### src/rtl/conv_enc_pkg.sv
// Shared constants, enums and the rate-1/2 K=7 encoder kernel for the
// 802.11a convolutional encoder.
package conv_enc_pkg;

  localparam int unsigned K        = 7;
  localparam int unsigned SR_W     = K - 1;
  localparam int unsigned TAIL_LEN = 6;
  localparam int unsigned TAIL_W   = 3;

  localparam logic [K-1:0] G0 = 7'o133;
  localparam logic [K-1:0] G1 = 7'o171;

  typedef enum logic [1:0] {
    RATE_1_2  = 2'b00,
    RATE_2_3  = 2'b01,
    RATE_3_4  = 2'b10,
    RATE_RSVD = 2'b11
  } rate_e;

  typedef enum logic [1:0] {
    IDLE = 2'b00,
    DATA = 2'b01,
    TAIL = 2'b10,
    DONE = 2'b11
  } state_e;

  // Register holds {d1..d6} with d1 at the MSB, so {d0, sr} lines up with the
  // generator polynomials written MSB-first.
  function automatic logic [1:0] encode_pair(input logic d0, input logic [SR_W-1:0] sr);
    logic [K-1:0] vec;
    vec = {d0, sr};
    return {^(vec & G0), ^(vec & G1)};
  endfunction

endpackage

### src/rtl/conv_encoder_punct_puncture_ctrl.sv
// Puncture phase counter and keep-mask generator for rates 1/2, 2/3 and 3/4.
module puncture_ctrl
  import conv_enc_pkg::*;
(
  input  logic       clock,
  input  logic       reset,
  input  logic       clear,
  input  logic       advance,
  input  rate_e      rate,
  output logic [1:0] mask
);

  logic [1:0] phase;

  always_ff @(posedge clock or posedge reset) begin
    if (reset) begin
      phase <= 2'b00;
    end else if (clear) begin
      phase <= 2'b00;
    end else if (advance) begin
      case (rate)
        RATE_2_3: phase <= (phase == 2'd1) ? 2'd0 : 2'd1;
        RATE_3_4: phase <= (phase == 2'd2) ? 2'd0 : phase + 2'd1;
        default:  phase <= 2'd0;
      endcase
    end
  end

  always_comb begin
    mask = 2'b11;
    case (rate)
      RATE_2_3: if (phase == 2'd1) mask = 2'b10;
      RATE_3_4: begin
        if (phase == 2'd1) mask = 2'b10;
        else if (phase == 2'd2) mask = 2'b01;
      end
      default: mask = 2'b11;
    endcase
  end

endmodule

### src/rtl/conv_encoder_punct.sv
// 802.11a K=7 convolutional encoder with puncturing and automatic zero-tail
// termination; one registered coded pair per encoded data or tail bit.
module conv_encoder_punct
  import conv_enc_pkg::*;
#(
  parameter int unsigned N     = 96,
  parameter int unsigned CNT_W = 12
) (
  input  logic       clock,
  input  logic       reset,
  input  logic       start,
  input  logic [1:0] rate,
  input  logic       enable,
  input  logic       Ein,
  output logic       ready,
  output logic [1:0] Eout,
  output logic [1:0] outMask,
  output logic       outputValid,
  output logic       done
);

  state_e            state, state_d;
  logic [SR_W-1:0]   sr, sr_d;
  logic [CNT_W-1:0]  bit_cnt, cnt_d;
  logic [TAIL_W-1:0] tail_cnt, tail_d;
  rate_e             rate_q, rate_d;

  logic [1:0] eout_d, mask_d, code, punct_mask;
  logic       valid_d, done_d, ready_d;
  logic       encode, d0, clear;

  puncture_ctrl u_punct (
    .clock   (clock),
    .reset   (reset),
    .clear   (clear),
    .advance (encode),
    .rate    (rate_q),
    .mask    (punct_mask)
  );

  always_ff @(posedge clock or posedge reset) begin
    if (reset) begin
      state       <= IDLE;
      sr          <= '0;
      bit_cnt     <= '0;
      tail_cnt    <= '0;
      rate_q      <= RATE_1_2;
      Eout        <= 2'b00;
      outMask     <= 2'b00;
      outputValid <= 1'b0;
      done        <= 1'b0;
      ready       <= 1'b0;
    end else begin
      state       <= state_d;
      sr          <= sr_d;
      bit_cnt     <= cnt_d;
      tail_cnt    <= tail_d;
      rate_q      <= rate_d;
      Eout        <= eout_d;
      outMask     <= mask_d;
      outputValid <= valid_d;
      done        <= done_d;
      ready       <= ready_d;
    end
  end

  always_comb begin
    state_d = state;
    sr_d    = sr;
    cnt_d   = bit_cnt;
    tail_d  = tail_cnt;
    rate_d  = rate_q;
    encode  = 1'b0;
    d0      = 1'b0;
    clear   = 1'b0;

    case (state)
      IDLE: begin
        if (start) begin
          clear   = 1'b1;
          sr_d    = '0;
          cnt_d   = '0;
          tail_d  = '0;
          rate_d  = (rate == 2'(RATE_RSVD)) ? RATE_1_2 : rate_e'(rate);
          state_d = DATA;
        end
      end
      DATA: begin
        if (enable) begin
          encode = 1'b1;
          d0     = Ein;
          cnt_d  = bit_cnt + CNT_W'(1);
          if (bit_cnt == CNT_W'(N - 1)) begin
            tail_d  = '0;
            state_d = TAIL;
          end
        end
      end
      TAIL: begin
        encode = 1'b1;
        tail_d = tail_cnt + TAIL_W'(1);
        if (tail_cnt == TAIL_W'(TAIL_LEN - 1)) state_d = DONE;
      end
      DONE:    state_d = IDLE;
      default: state_d = IDLE;
    endcase

    code = encode_pair(d0, sr);
    if (encode) sr_d = {d0, sr[SR_W-1:1]};

    // Idle cycles present an all-zero pair and mask.
    valid_d = encode;
    mask_d  = encode ? punct_mask : 2'b00;
    eout_d  = code & mask_d;
    done_d  = (state_d == DONE);
    ready_d = (state_d == DATA);
  end

endmodule
### config.mk
export PLATFORM = ihp-sg13g2
export DESIGN_NAME = conv_encoder_punct
export DESIGN_NICKNAME = d
export VERILOG_FILES = /design/src/rtl/conv_enc_pkg.sv /design/src/rtl/conv_encoder_punct_puncture_ctrl.sv /design/src/rtl/conv_encoder_punct.sv
export SDC_FILE = /design/constraint.sdc
export NUM_CORES = 1
export LEC_CHECK = 0
export BUFFER_PORTS_ARGS = -buffer_cell sg13g2_buf_2
export CORE_ASPECT_RATIO = 0.75
export CORE_MARGIN = 24
export CORE_UTILIZATION = 30
export CTS_CLUSTER_DIAMETER = 100
export CTS_CLUSTER_SIZE = 4
export DETAILED_ROUTE_END_ITERATION = 8
export PLACE_DENSITY_LB_ADDON = 0.3
export SLEW_MARGIN = 20
export SYNTH_ARGS = -nofsm -noshare
export SYNTH_HDL_FRONTEND = slang
export SYNTH_SLANG_ARGS = --single-unit
export TNS_END_PERCENT = 100
### constraint.sdc
create_clock -name clock -period 1.65 [get_ports clock]
set_input_delay 0.165 -clock clock [delete_from_list [all_inputs] [get_ports clock]]
set_output_delay 0.165 -clock clock [all_outputs]
set_load 0.02 [all_outputs]
==> qor.yml, run 1 <==
r2r_cells: 4
ys.warnings.count: 1
die_x_um: 163
die_y_um: 134
antenna_found_initial: 0
syn_area_um2: 2990
cts_made_buffers: 9
skew_ns: 0.00413
r2r_slack_ns: 0.41
fin_nets: 205
drv_slew: 0
start_util_pct: 31.2
num_rows: 22
worstSkewPairLatency_ns: 0.22
syn_area_per_cell_um2: 17.8
grt_pass1_wl_mm: 7.64
drt_iter0_markers: 50
layout_common_cells: "dfrbpq_1 (34), inv_1 (23), buf_2 (13), nor2b_1 (12), o21ai_1 (12)"
grt_max_degree: 9
dr.pass1.iters: 3
synth_top_area_share_pct: 55.7
fin_tns_setup_ns: 0
end_kind: "register"
start_kind: "register"
grt_pass1_vias: 1336
detail_route.wl_per_cell_um: 23.0
crit_fanout: 7
grt.total_usage_pct: 3.17
dieArea_um2: 22000
core_um2: 9580
drc_errors: 0
ir_drop_mv: 3.80
grt.overflow.total: 0
timing.final.crit_period_ns: 1.24
slew_headroom_pct: 87.3
syn_to_final_growth_pct: 10.2
cts_buffer_depth: 2
r2r-start: "bit_cnt[0]"
cts_tree: "done"
syn_nets: 175
min-delay-start: "rate[0]"
power_density_nw_per_um2: 578
hp-class: "input pin to register"
wirelength_mm: 4.65
fin_crit_sh_pct: 75.1
io_pins: 14
worstReg2RegEnd: "bit_cnt[10]"
drive_above_1_share_pct: 12.4
ys_seq_area_share_pct: 55.7
port_buffers: 13
post-cts-setup-buffers: 0
route.vias.total: 1253
final_cell_count_no_fill: 202
yosysTopAreaCell: "dfrbpq_1"
clk_pin_slew_ns: 0.04
setup_viol: 0
drtAntennaViolNets: 0
yosysUniqueCellTypes: 29
crit_required_ns: 1.76
leakage_nw: 406
dp_cells: 187
worst_pin_slew_ns: 0.318
holdWs_ns: 0.124
hold_depth: 3
n_antenna_cell: 0
root_buffer: "buf_4"
cts-resized-gates: 0
dpl.hpwl_mm: 3.44
hold_viol: 0
postCtsHoldBufs: 0
post_drt_via_cell_ratio: 6.20
maxCapViolations: 0
nFillCells: 623
critPathKind: "register to register"
tap_cells: 0
ys_ff_latch: 34
cts.sinks: 34
rsz0062_at_grt: "false"
gp_congestion: 0.500
netlist_instances: 168
arrival_ns: 1.35
fmax_mhz: 807
final_common_cell: "dfrbpq_1"
whs_endpoint: "rate_q[0]"
status: "completed"
htreeDepth: 3
synth.area.top_cells: "dfrbpq_1 (56%), nor2b_1 (3.6%), o21ai_1 (3.6%), a22oi_1 (3.6%), inv_1 (3.1%)"
fanout_violations: 0
postSynth.topFlopCell: "dfrbpq_1"
p_total_w: 0.00190
-- metal layers --
metal   share of wire [%]  wire length, um  global-route usage (%)  vias to the layer above
Metal1                  -                -                       -                      670
Metal3                 51             2360                    5.71                        8
Metal4               0.49               23                       0                        0
Metal2                 49             2260                    7.10                      575
Metal5                  0                0                       0                        -
-- where the power goes --
part	total (W)	switching [W]	internal (W)
Clock	0.000410	0.000199	0.000210
Sequential	0.00129	0.0000504	0.00124
Combinational	0.000207	0.0000993	0.000108
-- logic make-up (layout without fill, tap and decap cells) --
logic type / count (synthesis) / after routing / share of synthesized area, %
buffers and inverters: 21 / 55 / 4.73
xor gates and xnor gates: 10 / 10 / 4.85
DFF: 34 / 34 / 55.7
and+or+nand+nor: 64 / 64 / 20.2
muxes: 5 / 5 / 3.10
AOI/OAI and AO/OA: 34 / 34 / 11.4
-- layout make-up --
type	count	area [um^2]	share of cell area, %
clock buffers	9	131	3.96
clock inverters	6	32.7	0.991
inverters	17	92.5	2.81
multi-input cells	113	1180	35.9
flip-flops and latches	34	1670	50.6
repair buffers	23	191	5.78
-- worst max-delay path, cell delays in order, from the launching register on --
cell and delay [ns]:
dfrbpq_1 0.23, and3_1 0.20, nand4_1 0.31, nor3_1 0.20
mux2_1 0.19
-- synthesized netlist by cell type, drive strengths merged, types with 2 or more instances --
| cell type | instances |
|---|---|
| dfrbpq | 34 |
| inv | 17 |
| nor2b | 12 |
| o21ai | 12 |
| nor2 | 11 |
| a22oi | 10 |
| a21oi | 8 |
| nand2 | 7 |
| nand4 | 7 |
| nor3 | 7 |
| xnor2 | 6 |
| mux2 | 5 |
| a21o | 4 |
| and2 | 4 |
| buf | 4 |
| xor2 | 4 |
| nand2b | 3 |
| nand3 | 3 |
| nand3b | 3 |
| and3 | 2 |
| or3 | 2 |
-- sequential cells by signal, summed over array words and instances (netlist names) --
| register | cells |
|---|---|
| rate_q | 2 |
| state | 2 |
| done | 1 |
| outMask | 2 |
| u_punct.phase | 2 |
| Eout | 2 |
| outputValid | 1 |
| ready | 1 |
| sr | 6 |
| tail_cnt | 3 |
| bit_cnt | 12 |
-- worst max path at each step --
stage	start	end	slack, ns	cells past startpoint
after floorplan	bit_cnt[0]	bit_cnt[10]	0.65	5
after global placement	bit_cnt[0]	bit_cnt[10]	0.45	4
after detailed placement	bit_cnt[0]	bit_cnt[10]	0.43	4
after CTS	bit_cnt[0]	bit_cnt[10]	0.42	4
after global routing	bit_cnt[0]	bit_cnt[10]	0.28	4
final	bit_cnt[0]	bit_cnt[10]	0.41	4
-- metrics by stage --
stage / instance area [um^2] / setup slack [ns] / utilization, %
final: 3290 / 0.410 / 34.4
after global routing: 3290 / 0.284 / 34.4
after CTS: 3290 / 0.416 / 34.4
after detailed placement: 3130 / 0.431 / 32.7
after global placement: 3130 / 0.450 / 32.7
after floorplan: 2990 / 0.646 / -
Power figures use the tool's default switching activity.
==> run 2: changes to the inputs <==
==> constraint.sdc (replaced) <==
create_clock -name clock -period 1.25 [get_ports clock]
set_input_delay 0.125 -clock clock [delete_from_list [all_inputs] [get_ports clock]]
set_output_delay 0.125 -clock clock [all_outputs]
set_load 0.02 [all_outputs]
==> qor.yml, run 2 (synthesized netlist as in run 1, its figures left out) <==
regMostFlops: "bit_cnt"
critPathKind: "register to register"
cts_buffer_depth: 2  # unchanged
clk_pin_slew_ns: 0.04  # about the same
fanout_violations: 0  # unchanged
cts.sinks: 34  # unchanged
status: "completed"
worstSkewPairLatency_ns: 0.23  # about the same
antenna_found_initial: 0  # unchanged
grt.total_usage_pct: 3.25  # +0.082 points
drv_slew: 0  # unchanged
post_drt_via_cell_ratio: 6.18  # -0.30%
tap_cells: 0  # unchanged
root_buffer: "buf_4"
io_pins: 14  # unchanged
setup_viol: 0  # unchanged
arrival_ns: 1.23  # -0.12 ns
dp_cells: 191  # +2.1%
crit_required_ns: 1.36  # -0.40 ns
hold_viol: 0  # unchanged
final_cell_count_no_fill: 206  # +2.0%
crit_fanout: 7  # unchanged
maxCapViolations: 0  # unchanged
drt_iter0_markers: 85  # +70%
nFillCells: 624  # +0.16%
dieArea_um2: 22000  # unchanged
power_density_nw_per_um2: 754  # +31%
layout_common_cells: "dfrbpq_1 (33), inv_1 (23), buf_2 (14), nor2b_1 (12), o21ai_1 (12)"
grt_pass1_wl_mm: 7.84  # +2.6%
skew_ns: 0.00625  # +0.00212 ns
drc_errors: 0  # unchanged
gp_congestion: 0.497  # -0.44%
largest_register_ffs: 12  # unchanged
post-cts-setup-buffers: 0  # unchanged
htreeDepth: 3  # unchanged
reg_top3: "bit_cnt: 12 flops, sr: 6 flops, tail_cnt: 3 flops"
leakage_nw: 401  # -1.2%
num_rows: 22  # unchanged
grt.overflow.total: 0  # unchanged
start_kind: "register"
dr.pass1.iters: 4  # +1
wirelength_mm: 4.74  # +2.0%
drtAntennaViolNets: 0  # unchanged
detail_route.wl_per_cell_um: 23.0  # about the same
route.vias.total: 1274  # +1.7%
grt_pass1_vias: 1391  # +4.1%
cts_tree: "done"
drive_above_1_share_pct: 14.6  # +2.2 points
fin_tns_setup_ns: 0  # unchanged
die_y_um: 134  # unchanged
grt_max_degree: 9  # unchanged
slew_headroom_pct: 88.1  # +0.74 points
end_kind: "register"
fin_crit_sh_pct: 89.8  # +15 points
n_antenna_cell: 0  # unchanged
cts_made_buffers: 9  # unchanged
placed_cell_area_um2: 3200  # +2.0%
syn_to_final_growth_pct: 12.4
start_util_pct: 31.2  # unchanged
worst_pin_slew_ns: 0.299  # -0.0187 ns
dpl.hpwl_mm: 3.52  # +2.1%
rsz0062_at_grt: "false"
fmax_mhz: 890  # +10%
hp-class: "input pin to register"
port_buffers: 13  # unchanged
ir_drop_mv: 5.89  # +55%
die_x_um: 163  # unchanged
fin_nets: 209  # +2.0%
timing.final.crit_period_ns: 1.12  # -0.117 ns
p_total_w: 0.00253  # +33%
core_um2: 9580  # unchanged
final_common_cell: "dfrbpq_1"
stdcell_area_um2: 3360  # +2.0%
## run 2: cell count changes in the layout (fill, tap and decap cells not counted), sizes merged
| cell | previous run | this run |
|---|---|---|
| buf | 32 | 36 |
## run 2: repair_timing
item / in CTS / in global routing
hold buffers: 0 / 0
gates resized for setup: 0 / 2
setup endpoints to repair: 0 / 1
## run 2: cell type report
class	count	area (um^2)	area share [%]
Sequential cell	34	1670	49.6
Multi-Input combinational cell	113	1180	35.2
Timing Repair Buffer	27	254	7.56
Clock buffer	9	131	3.89
Inverter	17	92.5	2.75
Clock inverter	6	32.7	0.972
## run 2: critical path, cell delays in order (launching register included)
cell and delay, ns:
dfrbpq_1 0.24, and3_2 0.20, nand4_1 0.10, buf_1 0.15, nor3_1 0.14, mux2_1 0.18
## run 2: path summary, 6_finish.rpt
check | from | endpoint | slack, ns | depth (start not counted)
hold / removal | rate[0] | rate_q[0] | 0.08 | 3
max in group asynchronous | reset | sr[4] | 0.66 | 4
min in group asynchronous | reset | bit_cnt[5] | 0.15 | 2
setup / recovery | bit_cnt[0] | bit_cnt[10] | 0.13 | 5
hold reg to reg | sr[2] | sr[1] | 0.31 | 2
setup reg to reg | bit_cnt[0] | bit_cnt[10] | 0.13 | 5
## run 2: routing by layer
layer	routed length, um	part of all wire [%]	track usage, %
Metal4	30	0.63	0
Metal2	2300	48	7.29
Metal5	0	0	0
Metal3	2410	51	5.85
## run 2: through the flow
step           util [%]  hold slack [ns]  setup slack (ns)
5_1_grt            35.1           0.0757            0.0181
3_5_place_dp       33.4            0.298             0.133
4_1_cts            35.1           0.0754             0.104
2_1_floorplan         -            0.230             0.246
3_3_place_gp       33.4            0.294             0.141
6_report           35.1           0.0835             0.127
## run 2: report_power, final
| part | switching [W] | internal (W) |
|---|---|---|
| clock network | 0.000275 | 0.000278 |
| logic | 0.000134 | 0.000146 |
| registers | 0.0000688 | 0.00163 |
| total | 0.000478 | 0.00206 |
==> run 3: changes to the inputs <==
--- a/config.mk
+++ b/config.mk
@@ -5,13 +5,13 @@
 export SDC_FILE = /design/constraint.sdc
 export NUM_CORES = 1
 export LEC_CHECK = 0
-export BUFFER_PORTS_ARGS = -buffer_cell sg13g2_buf_2
-export CORE_ASPECT_RATIO = 0.75
+export CORE_ASPECT_RATIO = 0.5
 export CORE_MARGIN = 24
 export CORE_UTILIZATION = 30
 export CTS_CLUSTER_DIAMETER = 100
 export CTS_CLUSTER_SIZE = 4
 export DETAILED_ROUTE_END_ITERATION = 8
+export DONT_BUFFER_PORTS = 1
 export PLACE_DENSITY_LB_ADDON = 0.3
 export SLEW_MARGIN = 20
 export SYNTH_ARGS = -nofsm -noshare
==> qor.yml, run 3 (synthesized netlist as in run 1, its figures left out) <==
status: "completed"
route.vias.total: 1200  # -5.8%
cts-resized-gates: 0  # unchanged
critical_path.slowest_cell: "dfrbpq_1"
drive_above_1_share_pct: 6.74  # -7.8 points
port_buffers: 0  # -13
detail_route.wl_per_cell_um: 23.9  # +3.9%
skew_ns: 0.00235  # -0.00390 ns
critPathKind: "register to register"
wirelength_mm: 4.62  # -2.7%
seq_area_um2: 1670  # -0.11%
regMostFlops: "bit_cnt"
post_drt_via_cell_ratio: 6.22  # +0.54%
cts_tree: "done"
grt_pass1_vias: 1241  # -11%
hold_viol: 0  # unchanged
io_pins: 14  # unchanged
final_common_cell: "dfrbpq_1"
dpl.hpwl_mm: 3.43  # -2.4%
dr.pass1.iters: 4  # unchanged
largest_register_ffs: 12  # unchanged
gp_congestion: 0.470  # -5.6%
leakage_nw: 409  # +2.0%
timing.final.crit_period_ns: 1.09  # -0.0324 ns
rsz0062_at_grt: "false"
drv_slew: 0  # unchanged
topRoutingLayerUsed: "Metal5"
n_antenna_cell: 0  # unchanged
crit_required_ns: 1.30  # -0.06 ns
fin_tns_setup_ns: 0  # unchanged
num_rows: 18  # -18%
grt.total_usage_pct: 2.99  # -0.26 points
multiInputGateArea_um2: 1180  # unchanged
cp_top_family: "simple AND/OR/NAND/NOR gates"
crit_chain: "mux2_2, nand4_1, buf_1, or3_1, a21oi_1"
die_y_um: 119  # -12%
end_kind: "register"
routedLengthmetal2_mm: 2.68  # +16%
syn_to_final_growth_pct: 10.0
place_ws_ns: 0.155  # +0.0220 ns
route.metal3.wl_mm: 1.85  # -23%
drc_errors: 0  # unchanged
worstSkewPairLatency_ns: 0.17  # -0.06 ns
grt_pass1_wl_mm: 7.54  # -3.9%
slowest_delay_ns: 0.22  # -0.02 ns
fanout_violations: 0  # unchanged
antenna_found_initial: 0  # unchanged
hp-class: "input pin to register"
grt_max_degree: 9  # unchanged
fin_nets: 196  # -6.2%
power_density_nw_per_um2: 854  # +13%
ir_drop_mv: 4.94  # -16%
slew_headroom_pct: 88.9  # +0.81 points
crit_fanout: 7  # unchanged
reg_top3: "bit_cnt: 12 flops, sr: 6 flops, tail_cnt: 3 flops"
fmax_mhz: 917  # +3.0%
nFillCells: 626  # +0.32%
setup_viol: 0  # unchanged
core_um2: 9600  # +0.23%
tap_cells: 0  # unchanged
clk_pin_slew_ns: 0.03  # about the same
setup_ws_ns: 0.159  # +0.0324 ns
cts_buffer_depth: 2  # unchanged
cts_made_buffers: 9  # unchanged
grt.overflow.total: 0  # unchanged
htreeDepth: 3  # unchanged
layout_common_cells: "dfrbpq_1 (34), inv_1 (23), buf_1 (13), nor2b_1 (12), o21ai_1 (12)"
dieArea_um2: 22400  # +2.2%
path_buf_inv: 1  # unchanged
arrival_ns: 1.14  # -0.09 ns
post-cts-setup-buffers: 0  # unchanged
drt_iter0_markers: 66  # -22%
root_buffer: "buf_8"
postCtsHoldBufs: 0  # unchanged
maxCapViolations: 0  # unchanged
fin_crit_sh_pct: 87.2  # -2.6 points
cts.sinks: 34  # unchanged
start_util_pct: 31.1  # -0.071 points
drtAntennaViolNets: 0  # unchanged
start_kind: "register"
worst_pin_slew_ns: 0.279  # -0.0203 ns
dr_wl_metal4_um: 64  # +110%
die_x_um: 189  # +16%
-- run 3: final cells by class --
class                   instances  share of cell area (%)
multi-input cells             113                    36.0
flip-flops and latches         34                    50.6
clock buffers                   9                    6.45
clock inverters                 6                   0.993
repair buffers                 14                    3.14
inverters                      17                    2.81
-- run 3: per-stage QoR --
| stage | std cells | util [%] | hold slack [ns] | power [W] | cell area, um^2 |
|---|---|---|---|---|---|
| floorplan | 168 | - | 0.230 | 0.00191 | 2990 |
| finish | 193 | 34.3 | 0.0634 | 0.00281 | 3290 |
| CTS | 193 | 34.3 | 0.0545 | 0.00283 | 3290 |
| detailed placement | 178 | 31.7 | 0.237 | 0.00197 | 3040 |
| global route | 193 | 34.3 | 0.0484 | 0.00293 | 3290 |
| global placement | 178 | 31.7 | 0.241 | 0.00197 | 3040 |
-- run 3: metal layers --
layer | track usage, % | vias to the layer above
Metal1 | - | 653
Metal2 | 7.95 | 536
Metal3 | 4.46 | 9
Metal4 | 0 | 2
Metal5 | 0 | -
-- run 3: worst paths after layout --
| kind | startpoint | to | slack (ns) | cells after the start |
|---|---|---|---|---|
| worst max register to register | state[0] | bit_cnt[11] | 0.16 | 5 |
| worst min register to register | tail_cnt[2] | tail_cnt[2] | 0.30 | 2 |
| max in group asynchronous | reset | rate_q[0] | 0.78 | 2 |
| min in group asynchronous | reset | bit_cnt[5] | 0.16 | 1 |
| worst max-delay path | state[0] | bit_cnt[11] | 0.16 | 5 |
| worst min-delay path | rate[0] | rate_q[0] | 0.06 | 2 |
-- run 3: power breakdown --
part	total, W	switching, W	internal [W]
combinational	0.000239	0.000111	0.000128
clock	0.000852	0.000310	0.000542
sequential	0.00172	0.0000807	0.00164
-- run 3: worst reg2reg max path: cells and delay by family (launching register included) --
kind / cells / stage delay [ns]
compound gates: 1 / 0.07
flops: 1 / 0.22
mux: 1 / 0.19
simple gates: 2 / 0.32
buf+inv: 1 / 0.16
